==> src/rtl/pipeline_controller.sv <==
// pipeline_controller
//   Control unit for a 5-stage F/D/E/M/WB datapath. Decodes the instruction in D, carries a
//   control word through E, M and WB, selects forwarding paths for the E operands, resolves
//   load-use, RAW and branch hazards with stall/flush, and holds the NZVC flags register.
//
// Configuration macro: FORWARDING_EN
//   defined   - M/WB forwarding to E; only load-use stalls for one cycle.
//   undefined - forward selects tied to 00; any RAW against a writer in E, M or WB stalls D.
//
// Ports
//   clock, reset           rising-edge clock, asynchronous active-low reset
//   opcodeD, rs1D/rs2D/rdD instruction fields in D
//   N, Z, V, C             ALU flags from E (loaded by CMP)
//   PCSelectorF            PC loads the branch target (taken branch in WB)
//   stallF, flushD         hold PC/F-D register; send a bubble into E
//   obtainPCAsR1D          operand 1 read returns PC+8 (branch in D)
//   writeEnableD           register-file write enable for the WB instruction
//   data2SelectorE         operand 2 is the immediate
//   aluControlE            ALU operation for E
//   data1/2ForwardSelectorE 00 register, 01 from M, 10 from WB
//   writeDataEnableM       memory write (STR in M)
//   resultSelectorWB       WB result from memory (LDR)
module pipeline_controller #(
  parameter int unsigned ADDRESSWIDTH = 4,
  parameter int unsigned OPCODEWIDTH  = 4
) (
  input  logic                    clock,
  input  logic                    reset,
  input  logic [OPCODEWIDTH-1:0]  opcodeD,
  input  logic [ADDRESSWIDTH-1:0] rs1D,
  input  logic [ADDRESSWIDTH-1:0] rs2D,
  input  logic [ADDRESSWIDTH-1:0] rdD,
  input  logic                    N,
  input  logic                    Z,
  input  logic                    V,
  input  logic                    C,
  output logic                    PCSelectorF,
  output logic                    stallF,
  output logic                    flushD,
  output logic                    obtainPCAsR1D,
  output logic                    writeEnableD,
  output logic                    data2SelectorE,
  output logic [2:0]              aluControlE,
  output logic [1:0]              data1ForwardSelectorE,
  output logic [1:0]              data2ForwardSelectorE,
  output logic                    writeDataEnableM,
  output logic                    resultSelectorWB
);

  localparam logic [OPCODEWIDTH-1:0] OpAddi = OPCODEWIDTH'(8);
  localparam logic [OPCODEWIDTH-1:0] OpLdr  = OPCODEWIDTH'(9);
  localparam logic [OPCODEWIDTH-1:0] OpStr  = OPCODEWIDTH'(10);
  localparam logic [OPCODEWIDTH-1:0] OpB    = OPCODEWIDTH'(11);
  localparam logic [OPCODEWIDTH-1:0] OpBeq  = OPCODEWIDTH'(12);
  localparam logic [OPCODEWIDTH-1:0] OpBne  = OPCODEWIDTH'(13);
  localparam logic [OPCODEWIDTH-1:0] OpCmp  = OPCODEWIDTH'(14);

  // brCond: 00 always, 01 if Z, 10 if !Z
  typedef struct packed {
    logic                    valid;
    logic                    regWrite;
    logic                    memWrite;
    logic                    memToReg;
    logic                    isBranch;
    logic                    taken;
    logic                    isCmp;
    logic                    immSel;
    logic [1:0]              brCond;
    logic [2:0]              aluCtl;
    logic [ADDRESSWIDTH-1:0] rd;
    logic [ADDRESSWIDTH-1:0] rs1;
    logic [ADDRESSWIDTH-1:0] rs2;
  } ctrlWordT;

  typedef enum logic [1:0] {StRun, StBr, StFlush} stateT;

  ctrlWordT decD, eStage, mStage, wbStage, mNext;
  logic     usesRs1D, usesRs2D;
  logic     loadUse, rawStall, hazard, eTaken;
  logic [3:0] flagsReg;
  stateT    stateReg, stateNext;
  logic [1:0] brCnt, brCntNext;

  // ---------------------------------------------------------------- decode
  always_comb begin
    decD     = '0;
    usesRs1D = 1'b0;
    usesRs2D = 1'b0;
    decD.valid = 1'b1;
    decD.rd    = rdD;
    decD.rs1   = rs1D;
    decD.rs2   = rs2D;
    if (opcodeD < OpAddi) begin
      decD.regWrite = 1'b1;
      decD.aluCtl   = opcodeD[2:0];
      usesRs1D      = 1'b1;
      usesRs2D      = 1'b1;
    end else begin
      case (opcodeD)
        OpAddi: begin
          decD.regWrite = 1'b1;
          decD.immSel   = 1'b1;
          usesRs1D      = 1'b1;
        end
        OpLdr: begin
          decD.regWrite = 1'b1;
          decD.memToReg = 1'b1;
          decD.immSel   = 1'b1;
          usesRs1D      = 1'b1;
        end
        OpStr: begin
          decD.memWrite = 1'b1;
          decD.immSel   = 1'b1;
          usesRs1D      = 1'b1;
          usesRs2D      = 1'b1;
        end
        OpB, OpBeq, OpBne: begin
          decD.isBranch = 1'b1;
          decD.immSel   = 1'b1;
          decD.brCond   = (opcodeD == OpBeq) ? 2'b01 : (opcodeD == OpBne) ? 2'b10 : 2'b00;
        end
        OpCmp: begin
          decD.isCmp  = 1'b1;
          decD.aluCtl = 3'b001;
          usesRs1D    = 1'b1;
          usesRs2D    = 1'b1;
        end
        default: ;  // NOP: valid, no side effects
      endcase
    end
  end

  function automatic logic readsFrom(input ctrlWordT s, input logic u1, input logic u2,
                                     input logic [ADDRESSWIDTH-1:0] a1,
                                     input logic [ADDRESSWIDTH-1:0] a2);
    return s.valid & s.regWrite & ((u1 & (s.rd == a1)) | (u2 & (s.rd == a2)));
  endfunction

  // ---------------------------------------------------------------- hazards
  always_comb begin
    loadUse = eStage.memToReg & readsFrom(eStage, usesRs1D, usesRs2D, rs1D, rs2D);
`ifdef FORWARDING_EN
    rawStall = 1'b0;
`else
    rawStall = readsFrom(eStage, usesRs1D, usesRs2D, rs1D, rs2D)
             | readsFrom(mStage, usesRs1D, usesRs2D, rs1D, rs2D)
             | readsFrom(wbStage, usesRs1D, usesRs2D, rs1D, rs2D);
`endif
    hazard = loadUse | rawStall;
  end

  // ---------------------------------------------------------------- branch FSM
  always_comb begin
    stateNext   = stateReg;
    brCntNext   = brCnt;
    stallF      = 1'b0;
    flushD      = 1'b0;
    PCSelectorF = 1'b0;
    case (stateReg)
      StRun: begin
        stallF = hazard;
        flushD = hazard;
        // A hazard keeps the branch in D; it enters E once the stall clears.
        if (!hazard && decD.isBranch) begin
          stateNext = StBr;
          brCntNext = '0;
        end
      end
      StBr: begin
        stallF = 1'b1;
        flushD = 1'b1;
        if (brCnt == 2'd2) begin
          brCntNext = '0;
          if (wbStage.isBranch && wbStage.taken) begin
            PCSelectorF = 1'b1;
            stateNext   = StFlush;
          end else begin
            stateNext = StRun;
          end
        end else begin
          brCntNext = brCnt + 2'd1;
        end
      end
      StFlush: begin
        flushD    = 1'b1;
        stateNext = StRun;
      end
      default: stateNext = StRun;
    endcase
  end

  // Flags register is read here, so a CMP immediately ahead of a branch is already visible.
  always_comb begin
    eTaken = eStage.valid & eStage.isBranch &
             ((eStage.brCond == 2'b00) |
              ((eStage.brCond == 2'b01) & flagsReg[2]) |
              ((eStage.brCond == 2'b10) & ~flagsReg[2]));
    mNext       = eStage;
    mNext.taken = eTaken;
  end

  always_ff @(posedge clock or negedge reset) begin
    if (!reset) begin
      stateReg <= StRun;
      brCnt    <= '0;
      eStage   <= '0;
      mStage   <= '0;
      wbStage  <= '0;
      flagsReg <= '0;
    end else begin
      stateReg <= stateNext;
      brCnt    <= brCntNext;
      eStage   <= flushD ? '0 : decD;
      mStage   <= mNext;
      wbStage  <= mStage;
      if (eStage.valid && eStage.isCmp) begin
        flagsReg <= {N, Z, V, C};
      end
    end
  end

  // ---------------------------------------------------------------- outputs
  function automatic logic [1:0] forwardSel(input logic [ADDRESSWIDTH-1:0] src,
                                            input ctrlWordT m, input ctrlWordT wb);
    if (m.regWrite && !m.memToReg && (m.rd == src)) return 2'b01;
    if (wb.regWrite && (wb.rd == src))              return 2'b10;
    return 2'b00;
  endfunction

  always_comb begin
    obtainPCAsR1D    = decD.isBranch;
    writeEnableD     = wbStage.regWrite & wbStage.valid;
    resultSelectorWB = wbStage.memToReg;
    writeDataEnableM = mStage.memWrite;
    data2SelectorE   = eStage.immSel;
    aluControlE      = eStage.aluCtl;
`ifdef FORWARDING_EN
    data1ForwardSelectorE = forwardSel(eStage.rs1, mStage, wbStage);
    data2ForwardSelectorE = forwardSel(eStage.rs2, mStage, wbStage);
`else
    data1ForwardSelectorE = 2'b00;
    data2ForwardSelectorE = 2'b00;
`endif
  end

  // Collects stage-word fields that not every stage consumes.
  logic unusedBits;
  assign unusedBits = ^{flagsReg, eStage, mStage, wbStage};

endmodule

==> config.mk <==
export PLATFORM = asap7
export DESIGN_NAME = pipeline_controller
export DESIGN_NICKNAME = d
export VERILOG_FILES = /design/src/rtl/pipeline_controller.sv
export SDC_FILE = /design/constraint.sdc
export NUM_CORES = 1
export LEC_CHECK = 0
export ABC_CLOCK_PERIOD_IN_PS = 570
export BUFFER_PORTS_ARGS = -buffer_cell BUFx2_ASAP7_75t_R
export CELL_PAD_IN_SITES_DETAIL_PLACEMENT = 1
export CELL_PAD_IN_SITES_GLOBAL_PLACEMENT = 2
export CORE_MARGIN = 1
export CORE_UTILIZATION = 34
export CORNER = BC
export DETAILED_ROUTE_END_ITERATION = 16
export GPL_ROUTABILITY_DRIVEN = 0
export GPL_TIMING_DRIVEN = 0
export PLACE_DENSITY_LB_ADDON = 0.1
export SKIP_CTS_REPAIR_TIMING = 1
export SLEW_MARGIN = 20
export SYNTH_ARGS = -nofsm -noshare
export SYNTH_HDL_FRONTEND = slang
export SYNTH_SLANG_ARGS = --single-unit
==> constraint.sdc <==
# times in ps, capacitances in fF
create_clock -name clock -period 570 [get_ports clock]
set_input_delay 28.5 -clock clock [delete_from_list [all_inputs] [get_ports clock]]
set_output_delay 28.5 -clock clock [all_outputs]
set_load 3 [all_outputs]
==> flow_metrics.env, run 1 <==
export IMPL_core_area_um2=86.75
export IMPL_synth_area_leaders="DFFASRHQNx1 49%, XNOR2x2 9.4%, INVx1 4.8%, AO32x1 3.4%, AND2x2 3.1%"
export IMPL_critPathTopFamily="flip-flops"
export IMPL_grt_max_degree=41
export IMPL_syn_instance_count=206
export IMPL_setup_violations=0
export IMPL_ios=37
export IMPL_num_antenna_cells=0
export IMPL_synth_top_cells_by_count="40 x DFFASRHQNx1, 34 x INVx1, 18 x XNOR2x2, 11 x AND2x2, 11 x BUFx2"
export IMPL_clockPowerShare=0.183
export IMPL_clock_latency_ps=39
export IMPL_slew_headroom=0.5807
export IMPL_clock_sinks=40
export IMPL_die_h_um=11.51
export IMPL_drc=0
export IMPL_p_leak_nw=17.31
export IMPL_required_ps=542
export IMPL_status="finished clean"
export IMPL_p_per_area_mw_per_mm2=8808
export IMPL_post_route_period_util=0.5125
export IMPL_area_growth_pct=21.84
export IMPL_fmaxAchievable_ghz=3.423
export IMPL_cts_tree="built"
export IMPL_final_antenna_net_count=0
export IMPL_m2Wirelength_um=271
export IMPL_dr_total_vias=2175
export IMPL_cp_start_kind="register"
export IMPL_timing_final_ws_setup_ps=277.9
export IMPL_yosys_warnings=1
export IMPL_synth_cell_types=29
export IMPL_synth_top_area_share=0.4927
export IMPL_netSwitchingPower_uw=115.7
export IMPL_ir_drop_uv=1859
export IMPL_crit_chain="XNOR2x2, OR5x1, AO22x1, OA211x2, BUFx6f, BUFx12f, AOI21x1, BUFx2"
export IMPL_synth_seq_area_share=0.4927
export IMPL_synth_top_area_cell="DFFASRHQNx1"
export IMPL_p_seq_frac=0.428
export IMPL_die_w_um=11.51
export IMPL_combPwrFrac=0.389
export IMPL_grt_pass1_vias=2031
export IMPL_skew_ps=4.075
export IMPL_io_buffers=28
export IMPL_yosysMostFrequentCell="DFFASRHQNx1"
export IMPL_tns_ps=0
export IMPL_grt_total_usage=0.05827
export IMPL_fin_util=0.4323
export IMPL_slowest_stage="DFFASRHQNx1"
export IMPL_drt_wirelength_per_cell_um=1.745
export IMPL_cts_buffers=5
export IMPL_ys_ff_latch=40
export IMPL_crit_path_max_fanout=10
export IMPL_wl_m3_um=287
export IMPL_critPathKind="reg -> out"
export IMPL_holdWs_ps=4.345
export IMPL_grt_overflow=0
export IMPL_maxCapViolCount=0
export IMPL_rows=34
export IMPL_h_tree_depth=2
export IMPL_grt_pass1_wl_um=989
export IMPL_drive_gt1_frac=0.3123
export IMPL_critPathMaxStageDelay_ps=56
export IMPL_drt_pass1_iterations=2
export IMPL_hold_path_class="in -> reg"
export IMPL_synth_area_um2=30.78
export IMPL_via_per_inst=6.161
export IMPL_avgSynthCellArea_um2=0.1494
export IMPL_fin_crit_ps=292.1
export IMPL_arrival_ps=264
export IMPL_cts_root_buf="BUFx2"
export IMPL_drv_slew=0
export IMPL_route_m4_wl_um=33
export IMPL_wl_um=616
export IMPL_clkTransAtPathRegs_ps=25
export IMPL_async_flop_share=1.000
export IMPL_tightest_slew_ps=134.2
export IMPL_cp_end_kind="output port"
export IMPL_critPathBufInv=3
export IMPL_hold_viol=0
export IMPL_synth_main_ff_cell="DFFASRHQNx1"
export IMPL_cell_internal_pwr_uw=214.6
export IMPL_dpl_hpwl_um=460.4
export IMPL_layout_nets=307
export IMPL_swShare=0.3502
export IMPL_cts_buffer_depth=2
export IMPL_start_util=0.3548
export IMPL_power_total_uw=330.3
export IMPL_rsz0062_at_grt="false"
export IMPL_initialDrtViolationCount=57
export IMPL_dieArea_um2=132.6
export IMPL_pre_cts_slack_ps=323.5
==> registers in the layout (all words and copies together) (netlist names) <==
register,flops
writeDataEnableM,1
wbStage,8
data2SelectorE,1
mStage,9
aluControlE,3
eStage,12
flagsReg,1
stateReg,2
resultSelectorWB,1
brCnt,2
==> through the flow <==
stage	cell area, µm²	std cells
2_1_floorplan	32.62	248
3_3_place_gp	36.64	344
3_5_place_dp	36.64	344
4_1_cts	37.35	351
5_1_grt	37.50	353
6_report	37.50	353
==> per-layer routing <==
metal / GRT usage / part of all wire / vias up
M3: 0.1095 / 0.47 / 98
M4: 0.02122 / 0.054 / 24
M5: 0.01947 / 0.037 / 0
M1: - / - / 809
M2: 0.1365 / 0.44 / 1244
M6: 0 / 0 / 0
M7: 0 / 0 / -
==> cells in the final DEF (no fill, tap or decap), types with 6 or more instances in the layout <==
cell / n
TIEHIx1: 40
DFFASRHQNx1: 40
AND4x1: 8
XNOR2x2: 18
AND5x1: 6
AND3x1: 10
AO32x1: 9
AO21x1: 9
NOR2x1: 9
AND2x2: 11
BUFx2: 46
INVx1: 34
==> worst reg2reg max path, stage by stage, from the launching register on <==
cell         delay [ps]
DFFASRHQNx1          55
XNOR2x2              29
OR5x1                32
AO22x1               19
OA211x2              28
BUFx6f               16
BUFx12f              15
AO32x1               23
==> power groups by stage <==
stage / Clock [mW] / Combinational (mW) / Sequential [mW]
after global routing: 0.0653 / 0.135 / 0.143
after global placement: 0 / 0.128 / 0.144
after floorplan: 0 / 0.106 / 0.140
final: 0.0605 / 0.128 / 0.141
after CTS: 0.0622 / 0.129 / 0.142
after detailed placement: 0 / 0.128 / 0.145
==> cell type report <==
class | count | area [µm²]
clock buffer | 7 | 0.7144
timing repair buffer | 30 | 2.187
tie | 44 | 1.925
buffer | 14 | 1.298
multi-input combinational | 116 | 12.74
fill | 553 | 49.25
inverter | 34 | 1.487
tap | 68 | 1.983
sequential | 40 | 15.16
==> cells by family after synthesis <==
kind of cell,synth area share
compound gates,0.1265
xor+xnor,0.09379
flops,0.4927
simple gates,0.1937
other cells,0.002842
buf+inv,0.09048
==> path summary, 6_finish.rpt <==
check	slack, ps	cells past startpoint	start	to
worst max-delay path	278	8	mStage[8]	flushD
worst min-delay path	4	2	rdD[0]	eStage[8]
worst max register to register	348	7	mStage[10]	eStage[23]
worst min register to register	32	1	mStage[21]	resultSelectorWB
max in group asynchronous	531	1	reset	mStage[19]
min in group asynchronous	9	1	reset	mStage[9]
No activity file was read; power rests on OpenSTA's default activity.
==> run 2, diff against run 1 <==
--- a/config.mk
+++ b/config.mk
@@ -5,7 +5,8 @@
 export SDC_FILE = /design/constraint.sdc
 export NUM_CORES = 1
 export LEC_CHECK = 0
-export ABC_CLOCK_PERIOD_IN_PS = 570
+export ABC_AREA = 1
+export ABC_CLOCK_PERIOD_IN_PS = 240
 export BUFFER_PORTS_ARGS = -buffer_cell BUFx2_ASAP7_75t_R
 export CELL_PAD_IN_SITES_DETAIL_PLACEMENT = 1
 export CELL_PAD_IN_SITES_GLOBAL_PLACEMENT = 2
==> constraint.sdc (replaced) <==
# times in ps, capacitances in fF
create_clock -name clock -period 240 [get_ports clock]
set_input_delay 12 -clock clock [delete_from_list [all_inputs] [get_ports clock]]
set_output_delay 12 -clock clock [all_outputs]
set_load 3 [all_outputs]
==> run 2 against run 1 <==
  * Global-route usage fell by 0.99 points
  * Final area grew 7.8%
  * Hold slack lost 2.8 ps
  * Critical endpoint is now stallF
  * Cell count is 2.8% higher
  * Clock power increased by 120%
==> flow_metrics.env, run 2 <==
export IMPL_io_buffers=28
export IMPL_ys_ff_latch=40
export IMPL_grt_pass1_wl_um=839
export IMPL_drt_pass1_iterations=2
export IMPL_largest_reg_flops=12
export IMPL_maxCapViolCount=0
export IMPL_via_per_inst=5.041
export IMPL_start_util=0.3515
export IMPL_wl_um=505
export IMPL_die_h_um=11.72
export IMPL_fin_area_um2=40.42
export IMPL_die_w_um=11.72
export IMPL_yosys_warnings=1
export IMPL_synth_seq_area_share=0.4723
export IMPL_grt_total_usage=0.04840
export IMPL_crit_chain="XNOR2x2, NOR2x1, NAND3x1, NAND2x1, OAI21x1, AOI21x1, BUFx6f, OR2x2, BUFx6f"
export IMPL_r2r_start="eStage[9]"
export IMPL_cp_start_kind="register"
export IMPL_p_leak_nw=18.34
export IMPL_timing_final_ws_setup_ps=3.869
export IMPL_cp_num_cells=9
export IMPL_drv_slew=0
export IMPL_cts_tree="built"
export IMPL_yosysMostFrequentCell="DFFASRHQNx1"
export IMPL_cts_buffer_depth=2
export IMPL_hold_path_class="in -> async"
export IMPL_reg_top3="eStage x12, mStage x9, wbStage x8"
export IMPL_layout_nets=314
export IMPL_initialDrtViolationCount=41
export IMPL_clkTransAtPathRegs_ps=33
export IMPL_placed_area_um2=38.02
export IMPL_fmaxAchievable_ghz=4.235
export IMPL_reg2reg_to="eStage[21]"
export IMPL_slowest_stage="DFFASRHQNx1"
export IMPL_m3_usage=0.09134
export IMPL_cts_buffers=5
export IMPL_post_route_period_util=0.9839
export IMPL_arrival_ps=224
export IMPL_setup_violations=0
export IMPL_synth_top_area_cell="DFFASRHQNx1"
export IMPL_skew_ps=5.807
export IMPL_critPathKind="reg -> out"
export IMPL_critPathBufInv=2
export IMPL_ios=37
export IMPL_h_tree_depth=2
export IMPL_tightest_slew_ps=130.5
export IMPL_grt_max_degree=41
export IMPL_crit_path_max_fanout=7
export IMPL_gr_usage_m4=0.01822
export IMPL_rsz0062_at_grt="true"
export IMPL_slew_headroom=0.5922
export IMPL_grt_overflow=0
export IMPL_ir_drop_uv=4306
export IMPL_grt_pass1_vias=1814
export IMPL_cp_end_kind="output port"
export IMPL_m2_usage=0.1076
export IMPL_clock_sinks=40
export IMPL_largest_register="eStage"
export IMPL_async_flop_share=1.000
export IMPL_startpoint="eStage[9]"
export IMPL_final_antenna_net_count=0
export IMPL_dr_total_vias=1830
export IMPL_num_antenna_cells=0
export IMPL_holdWs_ps=1.509
export IMPL_r2r_setup_slack_ps=23
export IMPL_drc=0
export IMPL_synth_cell_types=31
export IMPL_cts_root_buf="BUFx2"
export IMPL_critPathTopFamily="flip-flops"
export IMPL_drt_wirelength_per_cell_um=1.391
export IMPL_fin_crit_ps=236.1
export IMPL_grt_most_used_layer="M2"
export IMPL_p_per_area_mw_per_mm2=19810
export IMPL_fin_util=0.4425
export IMPL_synth_area_um2=32.11
export IMPL_drive_gt1_frac=0.4096
export IMPL_critPathMaxStageDelay_ps=56
export IMPL_synth_main_ff_cell="DFFASRHQNx1"
export IMPL_area_growth_pct=25.89
export IMPL_synth_top_area_share=0.4723
export IMPL_core_area_um2=91.34
export IMPL_syn_instance_count=194
export IMPL_synth_area_leaders="DFFASRHQNx1 47%, NOR3x2 9.1%, XNOR2x2 7.0%, INVx1 4.6%, NOR3x1 4.0%"
export IMPL_layout_commonest_cell="BUFx2"
export IMPL_clock_latency_ps=43
export IMPL_dpl_hpwl_um=379.4
export IMPL_path_common_cell="BUFx6f"
export IMPL_dieArea_um2=137.3
export IMPL_cp_endpoint="stallF"
export IMPL_avgSynthCellArea_um2=0.1655
export IMPL_status="finished clean"
export IMPL_required_ps=228
export IMPL_layout_common_cells="53 x BUFx2, 40 x DFFASRHQNx1, 40 x TIEHIx1"
export IMPL_rows=35
export IMPL_synth_top_cells_by_count="40 x DFFASRHQNx1, 34 x INVx1, 14 x XNOR2x2, 10 x NOR2x1, 10 x NOR3x2"
export IMPL_pre_cts_slack_ps=46.75
export IMPL_hold_viol=0
export IMPL_reg2regPathDepth=10
run 2: cell count changes in the layout (fill, tap and decap cells not counted), moves of 6 or more:
| cell | change |
|---|---|
| AO32x1 | -9 |
| NOR3x1 | +8 |
| AND5x1 | -6 |
| BUFx2 | +7 |
| BUFx3 | +7 |
| AND2x2 | -9 |
| NOR3x2 | +10 |
| AND4x1 | -8 |
run 2: metal layers:
metal,vias to the layer above,wire length (µm)
M1,724,-
M2,1028,209
M3,53,240
M4,25,27
M5,0,27
M6,0,0
M7,-,0
run 2: cells by family (layout without fill, tap and decap cells):
group,count (synthesis),count (layout),share of synthesized area
and+or+nand+nor,62,62,0.2707
buffers and inverters,51,108,0.09173
DFF,40,40,0.4723
xor gates and xnor gates,21,21,0.1058
AOI/OAI and AO/OA,18,18,0.05677
other,2,44,0.002725
run 2: how the worst min path moves through the flow:
| stage | to | start | slack (ps) |
|---|---|---|---|
| after detailed placement | flagsReg[2] | Z | 29 |
| after global routing | eStage[8] | rdD[0] | 3 |
| after CTS | eStage[8] | rdD[0] | -21 |
| final | eStage[18] | reset | 2 |
| after global placement | flagsReg[2] | Z | 28 |
| after floorplan | aluControlE[0] | reset | -5 |
run 2: final cells by class:
class	count	area, µm²
tap	70	2.041
timing repair buffer	49	3.805
multi-input combinational	101	13.91
clock buffer	5	0.3645
clock inverter	3	0.2624
fill	571	50.93
sequential	40	15.16
tie	44	1.925
inverter	40	1.852
buffer	11	1.094
run 2: power by group:
group / leakage [nW] / switching (mW) / internal [mW]
Sequential: 4.24 / 0.0504 / 0.265
Clock: 0.413 / 0.0950 / 0.0376
Combinational: 13.7 / 0.184 / 0.168
run 2: through the flow:
step / cells / TNS, ps / total power, mW
4_1_cts: 342 / -6.917 / 0.7889
5_1_grt: 363 / -12.90 / 0.8341
3_5_place_dp: 334 / 0 / 0.6586
2_1_floorplan: 236 / 0 / 0.6059
6_report: 363 / 0 / 0.8007
3_3_place_gp: 334 / 0 / 0.6546
==> run 3, diff against run 2 <==
--- a/config.mk
+++ b/config.mk
@@ -5,7 +5,6 @@
 export SDC_FILE = /design/constraint.sdc
 export NUM_CORES = 1
 export LEC_CHECK = 0
-export ABC_AREA = 1
 export ABC_CLOCK_PERIOD_IN_PS = 240
 export BUFFER_PORTS_ARGS = -buffer_cell BUFx2_ASAP7_75t_R
 export CELL_PAD_IN_SITES_DETAIL_PLACEMENT = 1
==> run 3 against run 2 <==
  * The run now ends with hold timing, setup timing unresolved
  * Count of clock-buffer cells in the layout rose by 2
  * Total power up 3.3%
  * Sequential power rose by 4%
  * Global-route usage rose by 0.99 points
  * Critical path type unchanged
  * Largest cell class unchanged
  * Largest power group unchanged
==> flow_metrics.env, run 3 (synthesized netlist as in run 1, its figures left out) <==
export IMPL_layout_nets=333
export IMPL_hold_viol=5
export IMPL_clock_latency_ps=39
export IMPL_combPwrFrac=0.428
export IMPL_arrival_ps=238
export IMPL_num_antenna_cells=0
export IMPL_startpoint="mStage[10]"
export IMPL_critPathTopFamily="simple AND/OR/NAND/NOR gates"
export IMPL_clkTransAtPathRegs_ps=25
export IMPL_h_tree_depth=2
export IMPL_cp_end_kind="output port"
export IMPL_swShare=0.3449
export IMPL_crit_path_max_fanout=5
export IMPL_post_route_period_util=1.040
export IMPL_seqCellArea_um2=15.16
export IMPL_wl_um=648
export IMPL_final_antenna_net_count=0
export IMPL_cts_tree="built"
export IMPL_grt_total_usage=0.05827
export IMPL_area_growth_pct=28.80
export IMPL_p_seq_frac=0.399
export IMPL_dieArea_um2=132.6
export IMPL_die_w_um=11.51
export IMPL_fmaxAchievable_ghz=4.007
export IMPL_hold_path_class="in -> async"
export IMPL_critPathBufInv=2
export IMPL_cts_buffers=5
export IMPL_tns_ps=-16.38
export IMPL_grt_overflow=0
export IMPL_ir_drop_uv=5008
export IMPL_io_buffers=28
export IMPL_netSwitchingPower_uw=285.2
export IMPL_die_h_um=11.51
export IMPL_slew_headroom=0.5310
export IMPL_reg_top3="eStage x12, mStage x9, wbStage x8"
export IMPL_dr_total_vias=2294
export IMPL_crit_chain="BUFx3, AO22x2, OR4x1, OR4x2, AND3x4, AOI21x1, BUFx3"
export IMPL_cp_start_kind="register"
export IMPL_cts_buffer_depth=2
export IMPL_p_leak_nw=19.48
export IMPL_largest_register="eStage"
export IMPL_drt_pass1_iterations=2
export IMPL_drv_slew=0
export IMPL_cts_root_buf="BUFx2"
export IMPL_dpl_hpwl_um=460.4
export IMPL_tightest_slew_ps=150.1
export IMPL_slowest_stage="DFFASRHQNx1"
export IMPL_critPathMaxStageDelay_ps=48
export IMPL_status="complete, but fails checks"
export IMPL_start_util=0.3548
export IMPL_skew_ps=3.825
export IMPL_rsz0062_at_grt="true"
export IMPL_grt_pass1_vias=2031
export IMPL_violations="hold timing, setup timing"
export IMPL_clock_sinks=40
export IMPL_path_common_cell="BUFx3"
export IMPL_timing_final_ws_setup_ps=-9.588
export IMPL_clockPowerShare=0.173
export IMPL_via_per_inst=6.053
export IMPL_largest_reg_flops=12
export IMPL_drc=0
export IMPL_initialDrtViolationCount=68
export IMPL_required_ps=228
export IMPL_fin_crit_ps=249.6
export IMPL_p_per_area_mw_per_mm2=20860
export IMPL_fillCellCount=575
export IMPL_drive_gt1_frac=0.3891
export IMPL_layout_commonest_cell="BUFx2"
export IMPL_core_area_um2=86.75
export IMPL_grt_pass1_wl_um=989
export IMPL_r2r_start="mStage[8]"
export IMPL_layout_common_cells="54 x BUFx2, 40 x DFFASRHQNx1, 40 x TIEHIx1"
export IMPL_setup_violations=2
export IMPL_drt_wirelength_per_cell_um=1.710
export IMPL_rows=34
export IMPL_grt_max_degree=41
export IMPL_maxCapViolCount=0
export IMPL_cell_internal_pwr_uw=541.8
export IMPL_power_total_uw=827.0
export IMPL_critPathKind="reg -> out"
export IMPL_holdWs_ps=-3.321
export IMPL_multi_input_area_um2=13.05
export IMPL_ios=37
run 3: final timing paths:
path                               endpoint  slack [ps]  depth (start not counted)
min                               mStage[9]          -3                          2
max reg2reg                      eStage[10]           4                          8
max                                  stallF         -10                          7
max in group asynchronous       wbStage[24]         201                          2
min in group clock           data2SelectorE           6                          4
min reg2reg                resultSelectorWB          32                          1
run 3: cell type report:
class	instances	area share
Buffer	12	0.02243
Clock buffer	7	0.01802
Inverter	34	0.03751
Multi-Input combinational cell	117	0.3292
Sequential cell	40	0.3825
Tap cell	68	0.05002
Tie cell	44	0.04855
Timing Repair Buffer	57	0.1118
run 3: power groups by stage:
stage          Clock [mW]  Combinational (mW)  Sequential, mW
2_1_floorplan           0               0.252           0.332
6_report            0.143               0.354           0.330
3_3_place_gp            0               0.304           0.343
5_1_grt             0.155               0.370           0.334
3_5_place_dp            0               0.305           0.343
4_1_cts             0.148               0.306           0.337
run 3: per-layer routing:
metal / vias to the layer above / routed length [µm] / GRT usage
M1: 864 / - / -
M2: 1299 / 276 / 0.1365
M3: 108 / 308 / 0.1095
M4: 23 / 39 / 0.02122
M5: 0 / 24 / 0.01947
M6: 0 / 0 / 0
M7: - / 0 / 0
run 3: through the flow:
| step | hold WS (ps) | util | std cells | cell area (µm²) | setup slack, ps |
|---|---|---|---|---|---|
| 2_1_floorplan | -4.904 | - | 248 | 32.62 | 34.16 |
| 4_1_cts | -14.21 | 0.4306 | 351 | 37.35 | -36.99 |
| 6_report | -3.321 | 0.4570 | 379 | 39.64 | -9.588 |
| 5_1_grt | 3.278 | 0.4570 | 379 | 39.64 | -17.65 |
| 3_5_place_dp | 30.76 | 0.4224 | 344 | 36.64 | 10.01 |
| 3_3_place_gp | 30.74 | 0.4224 | 344 | 36.64 | 11.27 |
